`config.mk`:
```
export PLATFORM = asap7
export DESIGN_NAME = serial_add_ctrl
export DESIGN_NICKNAME = d
export VERILOG_FILES = /design/src/rtl/serial_add_ctrl_pkg.sv /design/src/rtl/serial_add_ctrl_fa_cell.sv /design/src/rtl/serial_add_ctrl.sv
export SDC_FILE = /design/constraint.sdc
export NUM_CORES = 1
export LEC_CHECK = 0
export ABC_AREA = 1
export BUFFER_PORTS_ARGS = -buffer_cell BUFx2_ASAP7_75t_R
export CORE_UTILIZATION = 50
export CORNER = WC
export CTS_CLUSTER_DIAMETER = 30
export DETAILED_ROUTE_END_ITERATION = 16
export MAX_ROUTING_LAYER = M5
export PLACE_DENSITY = 0.72
export SLEW_MARGIN = 20
export SYNTH_ARGS = -nofsm -noshare
export SYNTH_HDL_FRONTEND = slang
export SYNTH_HIERARCHICAL = 1
export SYNTH_MINIMUM_KEEP_SIZE = 0
export SYNTH_SLANG_ARGS = --single-unit
```
`constraint.sdc`:
```
# times in ps, capacitances in fF
create_clock -name clk -period 370 [get_ports clk]
set_input_delay 74 -clock clk [delete_from_list [all_inputs] [get_ports clk]]
set_output_delay 74 -clock clk [all_outputs]
set_load 5 [all_outputs]
```
`src/rtl/serial_add_ctrl_pkg.sv`:
```
// Shared definitions for the bit-serial add/subtract controller:
// FSM state encoding and the supported operand width range.
`timescale 1ns/1ps
package serial_add_ctrl_pkg;

   // Controller states, 2-bit encoding.
   typedef enum logic [1:0] {
      ST_IDLE = 2'd0,
      ST_RUN  = 2'd1,
      ST_DONE = 2'd2
   } state_e;

   // Supported operand/result width range.
   localparam int WIDTH_MIN = 2;
   localparam int WIDTH_MAX = 32;

   // Width of the bit counter for a given operand width.
   function automatic int cnt_width(input int width);
      return (width > 1) ? $clog2(width) : 1;
   endfunction

endpackage

```
`src/rtl/serial_add_ctrl_fa_cell.sv`:
```
// Single-bit full adder. It is the only arithmetic in the serial datapath,
// so the critical path between registers is one full-adder stage.
`timescale 1ns/1ps
module fa_cell (
   input  logic a,
   input  logic b,
   input  logic ci,
   output logic s,
   output logic co
);

   // Sum and carry of one bit position.
   always_comb begin
      s  = a ^ b ^ ci;
      co = (a & b) | (a & ci) | (b & ci);
   end

endmodule

```
`src/rtl/serial_add_ctrl.sv`:
```
// Bit-serial add/subtract controller. Operands are captured on an accepted
// start, processed LSB first through one full-adder cell with a registered
// carry, and the result word is published on the RUN->DONE edge, where it
// holds until the next result.
`timescale 1ns/1ps
module serial_add_ctrl
   import serial_add_ctrl_pkg::*;
#(
   parameter int WIDTH = 8
) (
   input  logic             clk,
   input  logic             rst_n,
   input  logic             start,
   input  logic             sub,
   input  logic [WIDTH-1:0] a,
   input  logic [WIDTH-1:0] b,
   input  logic             cin,
   output logic             busy,
   output logic             done,
   output logic [WIDTH-1:0] sum,
   output logic             cout,
   output logic             ovf
);

   localparam int CW = cnt_width(WIDTH);
   localparam logic [CW-1:0] CNT_LAST = CW'(WIDTH - 1);
   localparam logic [CW-1:0] CNT_ONE  = CW'(1);

   state_e           state_q, state_d;
   logic [WIDTH-1:0] sha_q, sha_d;
   logic [WIDTH-1:0] shb_q, shb_d;
   logic [WIDTH-1:0] acc_q, acc_d;
   logic             carry_q, carry_d;
   logic [CW-1:0]    cnt_q, cnt_d;
   logic [WIDTH-1:0] sum_q, sum_d;
   logic             cout_q, cout_d;
   logic             ovf_q, ovf_d;
   logic             busy_q, busy_d;
   logic             done_q, done_d;

   logic             cell_s;
   logic             cell_co;

   fa_cell u_fa_cell (
      .a  (sha_q[0]),
      .b  (shb_q[0]),
      .ci (carry_q),
      .s  (cell_s),
      .co (cell_co)
   );

   // Next-state, datapath update and output-register inputs.
   always_comb begin
      state_d = state_q;
      sha_d   = sha_q;
      shb_d   = shb_q;
      acc_d   = acc_q;
      carry_d = carry_q;
      cnt_d   = cnt_q;
      sum_d   = sum_q;
      cout_d  = cout_q;
      ovf_d   = ovf_q;

      case (state_q)
         ST_IDLE, ST_DONE: begin
            // A start in DONE is accepted just like IDLE for back-to-back use.
            if (start) begin
               sha_d   = a;
               shb_d   = sub ? ~b : b;
               carry_d = sub ? 1'b1 : cin;
               acc_d   = {WIDTH{1'b0}};
               cnt_d   = {CW{1'b0}};
               state_d = ST_RUN;
            end else begin
               state_d = ST_IDLE;
            end
         end
         ST_RUN: begin
            sha_d   = {1'b0, sha_q[WIDTH-1:1]};
            shb_d   = {1'b0, shb_q[WIDTH-1:1]};
            acc_d   = {cell_s, acc_q[WIDTH-1:1]};
            carry_d = cell_co;
            cnt_d   = cnt_q + CNT_ONE;
            if (cnt_q == CNT_LAST) begin
               // MSB edge: carry_q is the carry into the MSB.
               sum_d   = {cell_s, acc_q[WIDTH-1:1]};
               cout_d  = cell_co;
               ovf_d   = carry_q ^ cell_co;
               cnt_d   = {CW{1'b0}};
               state_d = ST_DONE;
            end else begin
               state_d = ST_RUN;
            end
         end
         default: begin
            state_d = ST_IDLE;
         end
      endcase

      busy_d = (state_d == ST_RUN);
      done_d = (state_d == ST_DONE);
   end

   // State, datapath and output registers; reset discards any partial operation.
   always_ff @(posedge clk or negedge rst_n) begin
      if (!rst_n) begin
         state_q <= ST_IDLE;
         sha_q   <= {WIDTH{1'b0}};
         shb_q   <= {WIDTH{1'b0}};
         acc_q   <= {WIDTH{1'b0}};
         carry_q <= 1'b0;
         cnt_q   <= {CW{1'b0}};
         sum_q   <= {WIDTH{1'b0}};
         cout_q  <= 1'b0;
         ovf_q   <= 1'b0;
         busy_q  <= 1'b0;
         done_q  <= 1'b0;
      end else begin
         state_q <= state_d;
         sha_q   <= sha_d;
         shb_q   <= shb_d;
         acc_q   <= acc_d;
         carry_q <= carry_d;
         cnt_q   <= cnt_d;
         sum_q   <= sum_d;
         cout_q  <= cout_d;
         ovf_q   <= ovf_d;
         busy_q  <= busy_d;
         done_q  <= done_d;
      end
   end

   assign busy = busy_q;
   assign done = done_q;
   assign sum  = sum_q;
   assign cout = cout_q;
   assign ovf  = ovf_q;

endmodule

```
==> implementation parameters, run 1 <==
Parameter                              Value

Clocking
  Hold bufs inserted after CTS    0
  Clock transition at the registers of the reported paths    58 ps
  CTS Buf Count    5
  CTS sink count    39
  H-tree level count    2
  Clock buffer depth    2
  Resized cells post-CTS    0
  Clock latency at the later pin of the worst-skew pair    80 ps
  CTS Root Buffer Type    BUFx2
  TritonCTS clock tree    built

Die
  Placeable core area    66.9 µm²
  Die span in x    10.3 µm
  IO Count    33
  Die Y-Extent    10.3 µm
  Floorplan row count    30
  Total Die Area    106 µm²
  Effective utilization at floorplan    0.514

Critical path
  Required time of the critical path    296 ps
  Category of the worst setup path capture point    primary output
  Path type of the worst setup path    register to primary output
  Max Fanout on Critical Path    6
  Delay contributed by the slowest stage of the critical path    103 ps
  CP startpoint kind    register
  Cell chain of the critical path    BUFx6f, INVx8, BUFx2
  Arrival time of the worst setup path    282 ps
  Slowest library cell on the worst path    DFFASRHQNx1

Detailed routing
  Detail Route Antenna Nets    0
  Detailed-route via count    1954
  Via density per instance    5.54
  Final Routed Wirelength    484 µm
  Wire length per cell after detailed routing    1.37 µm
  Post-route DRC violation count    0
  Starting DRC count in detailed routing    44
  1st-pass router iterations    3

Run status
  Outcome    finished, final reports clean

Timing
  Clock tree skew after final layout    9.53 ps
  Slew @ Worst Pin    189 ps
  Count of pins over their slew limit    0
  Max Clock Freq    2.81 GHz
  Period utilization    0.962
  Summed negative setup slack over all endpoints    0 ps
  Post-route minimum period    356 ps
  Setup violations, final    0
  RSZ-0062 raised after global routing    no
  Worst max-slew margin expressed relative to the limit    0.408
  Worst Hold Margin    13.2 ps
  Final hold violations    0

Power
  Static Leak    330 nW
  Share of total power in the clock network    0.104
  IR Drop Worst-Case VDD    3.94 mV
  Switching power    262 µW
  PwrDens    13900 nW/µm²
  Net switching fraction of the power    0.462
  Cell-internal power    305 µW
  Sequential share of power    0.319
  Logic gate share of total power    0.578

Cells and area
  Number of antenna cells inserted    0
  Fill cell instance count of the final layout    359
  Layout area overhead    18.4%
  Post-layout nets    314
  Fraction of final layout cells sized beyond drive strength 1    0.331

Synthesis
  Leading area contributor after synthesis    DFFASRHQNx1
  Warnings from Yosys    33
  Most used DFF post-synth    DFFASRHQNx1
  Count of different cell masters after synthesis    30
  Proportion of synthesized chip area in sequential cells    0.430
  Async set-reset flop share out of synthesis    1.00
  Total standard cell area after synthesis    34.4 µm²
  FF+latch count, synth    39
  Synth top area share    0.430
  Most frequently used cell type in the post-synthesis netlist    DFFASRHQNx1
  Top cell types by occurrence after synthesis    39 x DFFASRHQNx1, 33 x NAND2x1, 24 x INVx1
  Synthesized area per cell    0.161 µm²
  Largest cells by area after synthesis    DFFASRHQNx1 43%, NAND3x1 10%, NAND2x1 8.4%
  Gate Count Post-Synth    213

Global route
  Vias in the first global route    1970
  Overall routing resource usage    0.0807
  Global-route wire length before repair    872 µm
  Total grt overflow    0
  Maximum number of pins on one net before global-route repair    40

Placed design
  Number of input and output port buffers inserted    32
  Post-detail-place hpwl    365 µm
  Global placement routability congestion    0.525

Run
  Number of max-cap violations    0

Hold path
  Type of the most critical hold path    primary input to register
cells by family (layout without fill, tap and decap cells):
logic type      Yosys count  in the layout  share of synthesized area
simple gates             83             83                      0.303
fa+ha+maj                 1              1                    0.00594
xor+xnor                  9              9                     0.0420
other cells               1             39                    0.00127
compound gates           31             31                      0.117
flops                    39             39                      0.430
buf+inv                  49             91                      0.101
cell usage in the layout (no fill, tap or decap), drive strengths merged:
master / netlist / layout
NOR3: 1 / 1
AND3: 2 / 2
NAND2: 46 / 46
INV: 38 / 39
AND2: 2 / 2
XOR2: 7 / 7
OAI22: 8 / 8
NOR2: 5 / 5
OR2: 1 / 1
NAND3: 25 / 25
BUF: 11 / 52
AO21: 2 / 2
FA: 1 / 1
AOI22: 8 / 8
DFFASRHQN: 39 / 39
TIEHI: 1 / 39
AOI21: 1 / 1
XNOR2: 2 / 2
OAI21: 11 / 11
OA21: 1 / 1
OR3: 1 / 1
through the flow:
stage	setup slack (ps)	total power [mW]	std cells	utilization	area, µm²
after floorplan	27.0	0.481	251	-	36.0
after global placement	29.3	0.510	344	0.595	39.8
after detailed placement	23.2	0.514	344	0.595	39.8
after CTS	4.19	0.572	352	0.607	40.6
after global routing	3.70	0.593	353	0.608	40.7
final	14.0	0.568	353	0.608	40.7
registers in the layout (all words and copies together), names as in the netlist:
signal / cells
shb_q: 8
busy: 1
carry_q: 1
ovf: 1
done: 1
cout: 1
acc_q: 7
sum: 8
cnt_q: 3
sha_q: 8
final timing paths:
kind                           from  endpoint  slack, ps  cells after the start
max                            busy      busy         14                      3
min                            a[0]  sha_q[0]         13                      3
max reg2reg                 carry_q  acc_q[7]         18                      5
min reg2reg                shb_q[7]  shb_q[7]         81                      1
max in group asynchronous     rst_n    sum[6]        277                      2
min in group asynchronous     rst_n  sha_q[4]         33                      2
power groups by stage:
stage	sequential, mW	combinational (mW)	clock [mW]
2_1_floorplan	0.180	0.301	0
3_3_place_gp	0.184	0.326	0
3_5_place_dp	0.185	0.330	0
4_1_cts	0.182	0.330	0.0605
5_1_grt	0.184	0.346	0.0631
6_report	0.181	0.328	0.0588
routing by layer:
metal / GRT usage / wire, µm / vias up
M1: - / - / 780
M7: - / 0 / -
M3: 0.126 / 244 / 80
M2: 0.138 / 192 / 1076
M6: - / 0 / 0
M5: 0.0195 / 13 / 0
M4: 0.0195 / 33 / 18
repair_timing:
action                                 in CTS  in global routing
setup buffers                               0                  1
setup endpoints to repair                   0                  1
endpoints found under the hold margin       0                  0
worst max-delay path, delay by kind of cell (launching register included):
kind / cells / cell delay (ps)
DFF: 1 / 103
buffers and inverters: 3 / 98
area by class of cell:
type,count,area (µm²),area share
tie,39,1.71,0.0419
multi-input combinational,124,16.1,0.395
clock inverter,1,0.0729,0.00179
clock buffer,7,0.744,0.0183
timing repair buffer,45,3.59,0.0881
tap,60,1.75,0.0430
sequential,39,14.8,0.363
inverter,38,2.00,0.0491
Note: power is estimated with default switching activity, not from simulation.
==> inputs of run 2 (changes only) <==
--- a/config.mk
+++ b/config.mk
@@ -7,12 +7,14 @@
 export LEC_CHECK = 0
 export ABC_AREA = 1
 export BUFFER_PORTS_ARGS = -buffer_cell BUFx2_ASAP7_75t_R
-export CORE_UTILIZATION = 50
+export CELL_PAD_IN_SITES_DETAIL_PLACEMENT = 2
+export CELL_PAD_IN_SITES_GLOBAL_PLACEMENT = 2
+export CORE_UTILIZATION = 41
 export CORNER = WC
 export CTS_CLUSTER_DIAMETER = 30
 export DETAILED_ROUTE_END_ITERATION = 16
 export MAX_ROUTING_LAYER = M5
-export PLACE_DENSITY = 0.72
+export PLACE_DENSITY_LB_ADDON = 0.1
 export SLEW_MARGIN = 20
 export SYNTH_ARGS = -nofsm -noshare
 export SYNTH_HDL_FRONTEND = slang
==> run 2 against run 1 <==
Global-route usage about the same. Highest routed layer unchanged. Die area rose by 18%. Non-clock buffer count rose by 3.
==> implementation parameters, run 2 (synthesis gave the netlist of run 1 again) <==
Parameter                              Value

Run status
  Outcome    finished, final reports clean (unchanged)

Critical path
  Worst-case reg-to-reg path depth    5 (unchanged)
  Startpoint of the worst register-to-register path    shb_q[0] (was carry_q)
  Terminus of the critical flop-to-flop path    acc_q[7] (unchanged)
  Cell chain of the critical path    BUFx6f, INVx8, BUFx2 (unchanged)
  Slowest library cell on the worst path    DFFASRHQNx1 (unchanged)
  Required time of the critical path    296 ps (about the same)
  Max Fanout on Critical Path    6 (unchanged)
  Crit path launch    busy (unchanged)
  Category of the worst setup path capture point    primary output (unchanged)
  CP startpoint kind    register (unchanged)
  Path type of the worst setup path    register to primary output (unchanged)
  Delay contributed by the slowest stage of the critical path    102 ps (was 103 ps)
  Reg-to-reg setup timing slack    18 ps (about the same)
  Arrival time of the worst setup path    279 ps (was 282 ps)

Timing
  Slew @ Worst Pin    124 ps (was 189 ps)
  Clock tree skew after final layout    8.51 ps (was 9.53 ps)
  Post-layout worst setup margin    16.6 ps (was 14.0 ps)
  Period utilization    0.955 (was 0.962)
  Setup violations, final    0 (unchanged)
  Count of pins over their slew limit    0 (unchanged)
  Worst Hold Margin    10.1 ps (was 13.2 ps)
  Final hold violations    0 (unchanged)
  Post-route minimum period    353 ps (was 356 ps)
  Max Clock Freq    2.83 GHz (was 2.81 GHz)
  Summed negative setup slack over all endpoints    0 ps (unchanged)
  RSZ-0062 raised after global routing    no (unchanged)
  Worst max-slew margin expressed relative to the limit    0.612 (was 0.408)

Die
  Die Y-Extent    11.2 µm (was 10.3 µm)
  Die span in x    11.2 µm (was 10.3 µm)
  Placeable core area    81.3 µm² (was 66.9 µm²)
  Floorplan row count    33 (was 30)
  Total Die Area    124 µm² (was 106 µm²)
  Effective utilization at floorplan    0.423 (was 0.514)
  IO Count    33 (unchanged)

Global route
  M4 demand-to-capacity share in global routing    0.0199 (was 0.0195)
  Total grt overflow    0 (unchanged)
  Vias in the first global route    2078 (was 1970)
  GR M2 Demand/Resource    0.137 (was 0.138)
  Maximum number of pins on one net before global-route repair    26 (was 40)
  Gr busiest metal    M2 (unchanged)
  M3 Use GR    0.130 (was 0.126)
  Global-route wire length before repair    988 µm (was 872 µm)
  Overall routing resource usage    0.0811 (was 0.0807)

Cells and area
  Commonest non-fill, non-tap cell in the layout    BUFx2 (unchanged)
  Number of antenna cells inserted    0 (unchanged)
  Most frequent cells in the layout    45 x BUFx2, 39 x DFFASRHQNx1, 39 x TIEHIx1 (was 41 x BUFx2, 39 x DFFASRHQNx1, 39 x TIEHIx1)
  Post-layout nets    317 (was 314)
  Fraction of final layout cells sized beyond drive strength 1    0.339 (was 0.331)
  Layout area overhead    19.5% (was 18.4%)
  Final instance area    41.1 µm² (was 40.7 µm²)

Detailed routing
  Detailed-route via count    1990 (was 1954)
  Wire length per cell after detailed routing    1.60 µm (was 1.37 µm)
  Via density per instance    5.51 (was 5.54)
  1st-pass router iterations    2 (was 3)
  Final Routed Wirelength    577 µm (was 484 µm)
  Post-route DRC violation count    0 (unchanged)
  Starting DRC count in detailed routing    52 (was 44)
  Detail Route Antenna Nets    0 (unchanged)

Power
  PwrDens    13900 nW/µm² (about the same)
  IR Drop Worst-Case VDD    3.07 mV (was 3.94 mV)
  Static Leak    334 nW (was 330 nW)
  Power Total    572 µW (was 568 µW)

Hold path
  Min-Delay Startpoint    a[5] (was a[0])
  Type of the most critical hold path    primary input to register (unchanged)
  Hold path endpoint    sha_q[5] (was sha_q[0])
  Min-Delay Path Depth    3 (unchanged)

Placed design
  Post-detail-place hpwl    439 µm (was 365 µm)
  Instance area after placement    40.1 µm² (was 39.8 µm²)
  Global placement routability congestion    0.530 (was 0.525)
  Worst setup slack before clock tree synthesis    20.6 ps (was 23.2 ps)
  Number of input and output port buffers inserted    32 (unchanged)

Clocking
  TritonCTS clock tree    built (unchanged)
  CTS Root Buffer Type    BUFx2 (unchanged)
  Clock buffer depth    2 (unchanged)
  CTS sink count    39 (unchanged)
  H-tree level count    2 (unchanged)
  CTS Buf Count    5 (unchanged)
  Clock transition at the registers of the reported paths    56 ps (was 58 ps)
  Clock latency at the later pin of the worst-skew pair    78 ps (was 80 ps)

Run
  Number of max-cap violations    0 (unchanged)
## run 2: cell count changes in the layout (fill, tap and decap cells not counted), sizes merged
cell,previous run,this run
INV,39,38
BUF,52,55
## run 2: worst max path at each step
| stage | endpoint | slack (ps) | cells after the start |
|---|---|---|---|
| 2_1_floorplan | carry_q | 27 | 6 |
| 3_3_place_gp | acc_q[7] | 27 | 5 |
| 3_5_place_dp | acc_q[7] | 21 | 5 |
| 4_1_cts | busy | 6 | 3 |
| 5_1_grt | acc_q[7] | 1 | 5 |
| 6_report | busy | 17 | 3 |
## run 2: metrics by stage
| stage | util | std cells |
|---|---|---|
| finish | 0.505 | 361 |
| global route | 0.505 | 361 |
| CTS | 0.504 | 360 |
| detailed placement | 0.493 | 351 |
| global placement | 0.493 | 351 |
| floorplan | - | 251 |
## run 2: power by group
part           leakage [nW]  switching (mW)  internal (mW)  total (mW)
Combinational           235           0.207          0.124       0.331
Clock                  12.3          0.0308         0.0268      0.0577
Sequential             87.0          0.0270          0.156       0.183
Total                   334           0.265          0.306       0.572
## run 2: cell type report
type	count	area (µm²)
Tap cell	66	1.92
Tie cell	39	1.71
Fill cell	539	40.2
Inverter	38	2.01
Sequential cell	39	14.8
Timing Repair Buffer	48	3.85
Clock buffer	7	0.744
Multi-Input combinational cell	124	16.1
## run 2: what timing repair did
action | 4_1_cts | 5_1_grt
gates resized for setup | 0 | 3
pin swaps | 0 | 1
hold buffers | 1 | 0
cloned | 0 | 0
hold endpoints to repair | 14 | 0
setup buffers | 1 | 1
endpoints found under the setup margin | 1 | 2
## run 2: per-layer routing
metal | share of wire | routed length [µm]
M6 | 0 | 0
M7 | 0 | 0
M3 | 0.52 | 301
M5 | 0.024 | 14
M4 | 0.045 | 26
M2 | 0.41 | 236
## run 2: critical path, delay by kind of cell (launching register included)
kind | cells | cell delay (ps)
buf+inv | 3 | 98
flops | 1 | 102
==> inputs of run 3 (changes only) <==
--- a/config.mk
+++ b/config.mk
@@ -9,7 +9,7 @@
 export BUFFER_PORTS_ARGS = -buffer_cell BUFx2_ASAP7_75t_R
 export CELL_PAD_IN_SITES_DETAIL_PLACEMENT = 2
 export CELL_PAD_IN_SITES_GLOBAL_PLACEMENT = 2
-export CORE_UTILIZATION = 41
+export CORE_UTILIZATION = 40
 export CORNER = WC
 export CTS_CLUSTER_DIAMETER = 30
 export DETAILED_ROUTE_END_ITERATION = 16
@@ -18,6 +18,4 @@
 export SLEW_MARGIN = 20
 export SYNTH_ARGS = -nofsm -noshare
 export SYNTH_HDL_FRONTEND = slang
-export SYNTH_HIERARCHICAL = 1
-export SYNTH_MINIMUM_KEEP_SIZE = 0
 export SYNTH_SLANG_ARGS = --single-unit
==> run 3 against run 2 <==
Worst hold slack improved by 2.1 ps. Synthesized area fell by 2.3%. Critical path depth fell by 1. Sequential cell count did not move. Wire length rose by 2.1%. Clock power fell by 3%. Global-route usage rose by 0.17 points. Power fell by 3.4%. Fmax rose by 0.22%. Final cell count fell by 1.1%. Clock skew rose by 0.60 ps. Synthesized cell count fell by 0.47%. Critical path type unchanged. Critical endpoint is now done. Largest cell class unchanged.
==> implementation parameters, run 3 <==
Parameter                              Value

Run status
  Outcome    finished, final reports clean (unchanged)

Synthesis
  Gate Count Post-Synth    212 (was 213)
  Synthesized area per cell    0.158 µm² (was 0.161 µm²)
  Most used DFF post-synth    DFFASRHQNx1 (unchanged)
  Top cell types by occurrence after synthesis    41 x NAND2x1, 39 x DFFASRHQNx1, 36 x INVx1 (was 39 x DFFASRHQNx1, 33 x NAND2x1, 24 x INVx1)
  Proportion of synthesized chip area in sequential cells    0.440 (was 0.430)
  FF+latch count, synth    39 (unchanged)
  Synth top area share    0.440 (was 0.430)
  Count of different cell masters after synthesis    30 (unchanged)
  Largest cells by area after synthesis    DFFASRHQNx1 44%, NAND3x1 12%, NAND2x1 11% (was DFFASRHQNx1 43%, NAND3x1 10%, NAND2x1 8.4%)
  Most frequently used cell type in the post-synthesis netlist    NAND2x1 (was DFFASRHQNx1)
  Total standard cell area after synthesis    33.6 µm² (was 34.4 µm²)
  Async set-reset flop share out of synthesis    1.00 (unchanged)
  Leading area contributor after synthesis    DFFASRHQNx1 (unchanged)
  Warnings from Yosys    1 (was 33)

Power
  Power Total    552 µW (was 572 µW)
  Static Leak    308 nW (was 334 nW)
  IR Drop Worst-Case VDD    2.98 mV (was 3.07 mV)
  PwrDens    13900 nW/µm² (about the same)

Die
  Floorplan row count    33 (unchanged)
  Die Y-Extent    11.2 µm (about the same)
  IO Count    33 (unchanged)
  Die span in x    11.2 µm (about the same)
  Total Die Area    125 µm² (was 124 µm²)
  Effective utilization at floorplan    0.413 (was 0.423)
  Placeable core area    81.3 µm² (unchanged)

Timing
  Summed negative setup slack over all endpoints    0 ps (unchanged)
  Setup violations, final    0 (unchanged)
  Worst max-slew margin expressed relative to the limit    0.615 (was 0.612)
  RSZ-0062 raised after global routing    no (unchanged)
  Final hold violations    0 (unchanged)
  Slew @ Worst Pin    123 ps (was 124 ps)
  Count of pins over their slew limit    0 (unchanged)
  Worst Hold Margin    12.2 ps (was 10.1 ps)
  Max Clock Freq    2.84 GHz (was 2.83 GHz)
  Period utilization    0.953 (was 0.955)
  Post-route minimum period    353 ps (about the same)
  Clock tree skew after final layout    9.12 ps (was 8.51 ps)

Global route
  Vias in the first global route    2114 (was 2078)
  Total grt overflow    0 (unchanged)
  Maximum number of pins on one net before global-route repair    24 (was 26)
  Global-route wire length before repair    995 µm (was 988 µm)
  Overall routing resource usage    0.0828 (was 0.0811)

Cells and area
  Fraction of final layout cells sized beyond drive strength 1    0.261 (was 0.339)
  Final instance area    39.8 µm² (was 41.1 µm²)
  Post-layout nets    312 (was 317)
  Layout area overhead    18.6% (was 19.5%)
  Commonest non-fill, non-tap cell in the layout    BUFx2 (unchanged)
  Area taken by multi-input logic gates    15.4 µm² (was 16.1 µm²)
  Most frequent cells in the layout    42 x BUFx2, 41 x NAND2x1, 39 x DFFASRHQNx1, 39 x TIEHIx1, 36 x INVx1 (was 45 x BUFx2, 39 x DFFASRHQNx1, 39 x TIEHIx1)
  Fill cell instance count of the final layout    547 (was 539)
  Number of antenna cells inserted    0 (unchanged)
  Register cell area after layout    14.8 µm² (unchanged)

Detailed routing
  Starting DRC count in detailed routing    28 (was 52)
  Post-route DRC violation count    0 (unchanged)
  Final Routed Wirelength    589 µm (was 577 µm)
  Wire length per cell after detailed routing    1.65 µm (was 1.60 µm)
  Via density per instance    5.55 (was 5.51)
  Detailed-route via count    1980 (was 1990)
  1st-pass router iterations    3 (was 2)
  Detail Route Antenna Nets    0 (unchanged)

Critical path
  Path type of the worst setup path    register to primary output (unchanged)
  Required time of the critical path    296 ps (about the same)
  Category of the worst setup path capture point    primary output (unchanged)
  CP startpoint kind    register (unchanged)
  Max Fanout on Critical Path    3 (was 6)
  Arrival time of the worst setup path    279 ps (about the same)

Clocking
  TritonCTS clock tree    built (unchanged)
  Clock buffer depth    2 (unchanged)
  CTS sink count    39 (unchanged)
  Clock latency at the later pin of the worst-skew pair    80 ps (was 78 ps)
  CTS Root Buffer Type    BUFx2 (unchanged)
  H-tree level count    2 (unchanged)
  Clock transition at the registers of the reported paths    59 ps (was 56 ps)
  CTS Buf Count    5 (unchanged)

Placed design
  Number of input and output port buffers inserted    32 (unchanged)
  Instance area after placement    38.9 µm² (was 40.1 µm²)
  Global placement routability congestion    0.527 (was 0.530)
  Post-detail-place hpwl    451 µm (was 439 µm)

Run
  Number of max-cap violations    0 (unchanged)

Hold path
  Type of the most critical hold path    primary input to register (unchanged)
## run 3: worst paths after layout
kind                               start  slack [ps]       end  depth (start not counted)
min in group asynchronous          rst_n          21  shb_q[7]                          2
worst min-delay path                a[2]          12  sha_q[2]                          3
worst min register to register  shb_q[7]          83  shb_q[7]                          1
worst max register to register  cnt_q[1]          21      busy                          5
worst max-delay path                done          17      done                          2
max in group asynchronous          rst_n         224   carry_q                          3
## run 3: cell type report
class                           count  area share
Multi-Input combinational cell    123       0.387
Sequential cell                    39       0.371
Timing Repair Buffer               44      0.0889
Tap cell                           66      0.0483
Inverter                           38      0.0435
Tie cell                           39      0.0428
Clock buffer                        8      0.0179
## run 3: report_power, final
group	leakage (nW)	internal [mW]	switching [mW]	total (mW)
Sequential	87.3	0.157	0.0268	0.184
Combinational	210	0.113	0.199	0.313
Clock	10.8	0.0238	0.0321	0.0559
## run 3: metrics by stage
step	utilization	cells	setup slack [ps]
5_1_grt	0.490	357	4.50
4_1_cts	0.488	356	0.739
3_3_place_gp	0.478	347	31.1
3_5_place_dp	0.478	347	25.5
6_report	0.490	357	17.3
2_1_floorplan	-	250	45.5
## run 3: repair_timing
action,4_1_cts,5_1_grt
setup buffers,0,1
resized for setup,1,2
endpoints found under the setup margin,1,2
endpoints found under the hold margin,13,0
hold buffers,1,0
gates cloned,0,0
## run 3: cells by family (layout without fill, tap and decap cells)
kind of cell / Yosys count / in the layout / share of synthesized area
buffers and inverters: 49 / 90 / 0.0990
adder cells (fa/ha/maj): 1 / 1 / 0.00608
AO/OA/AOI/OAI: 31 / 31 / 0.121
flip-flops: 39 / 39 / 0.440
other: 1 / 39 / 0.00130
XOR/XNOR: 9 / 9 / 0.0430
AND/OR/NAND/NOR: 82 / 82 / 0.289
## run 3: critical path, cell delays in order, from the launching register on
cell and delay (ps):
DFFASRHQNx1 122, INVx3 27, BUFx2 48
## run 3: metal layers
metal	wire, µm	up-vias	GRT usage
M2	226	1130	0.129
M5	15	0	0.0172
M7	0	-	-
M3	303	58	0.136
M1	-	775	-
M6	0	0	-
M4	43	17	0.0269
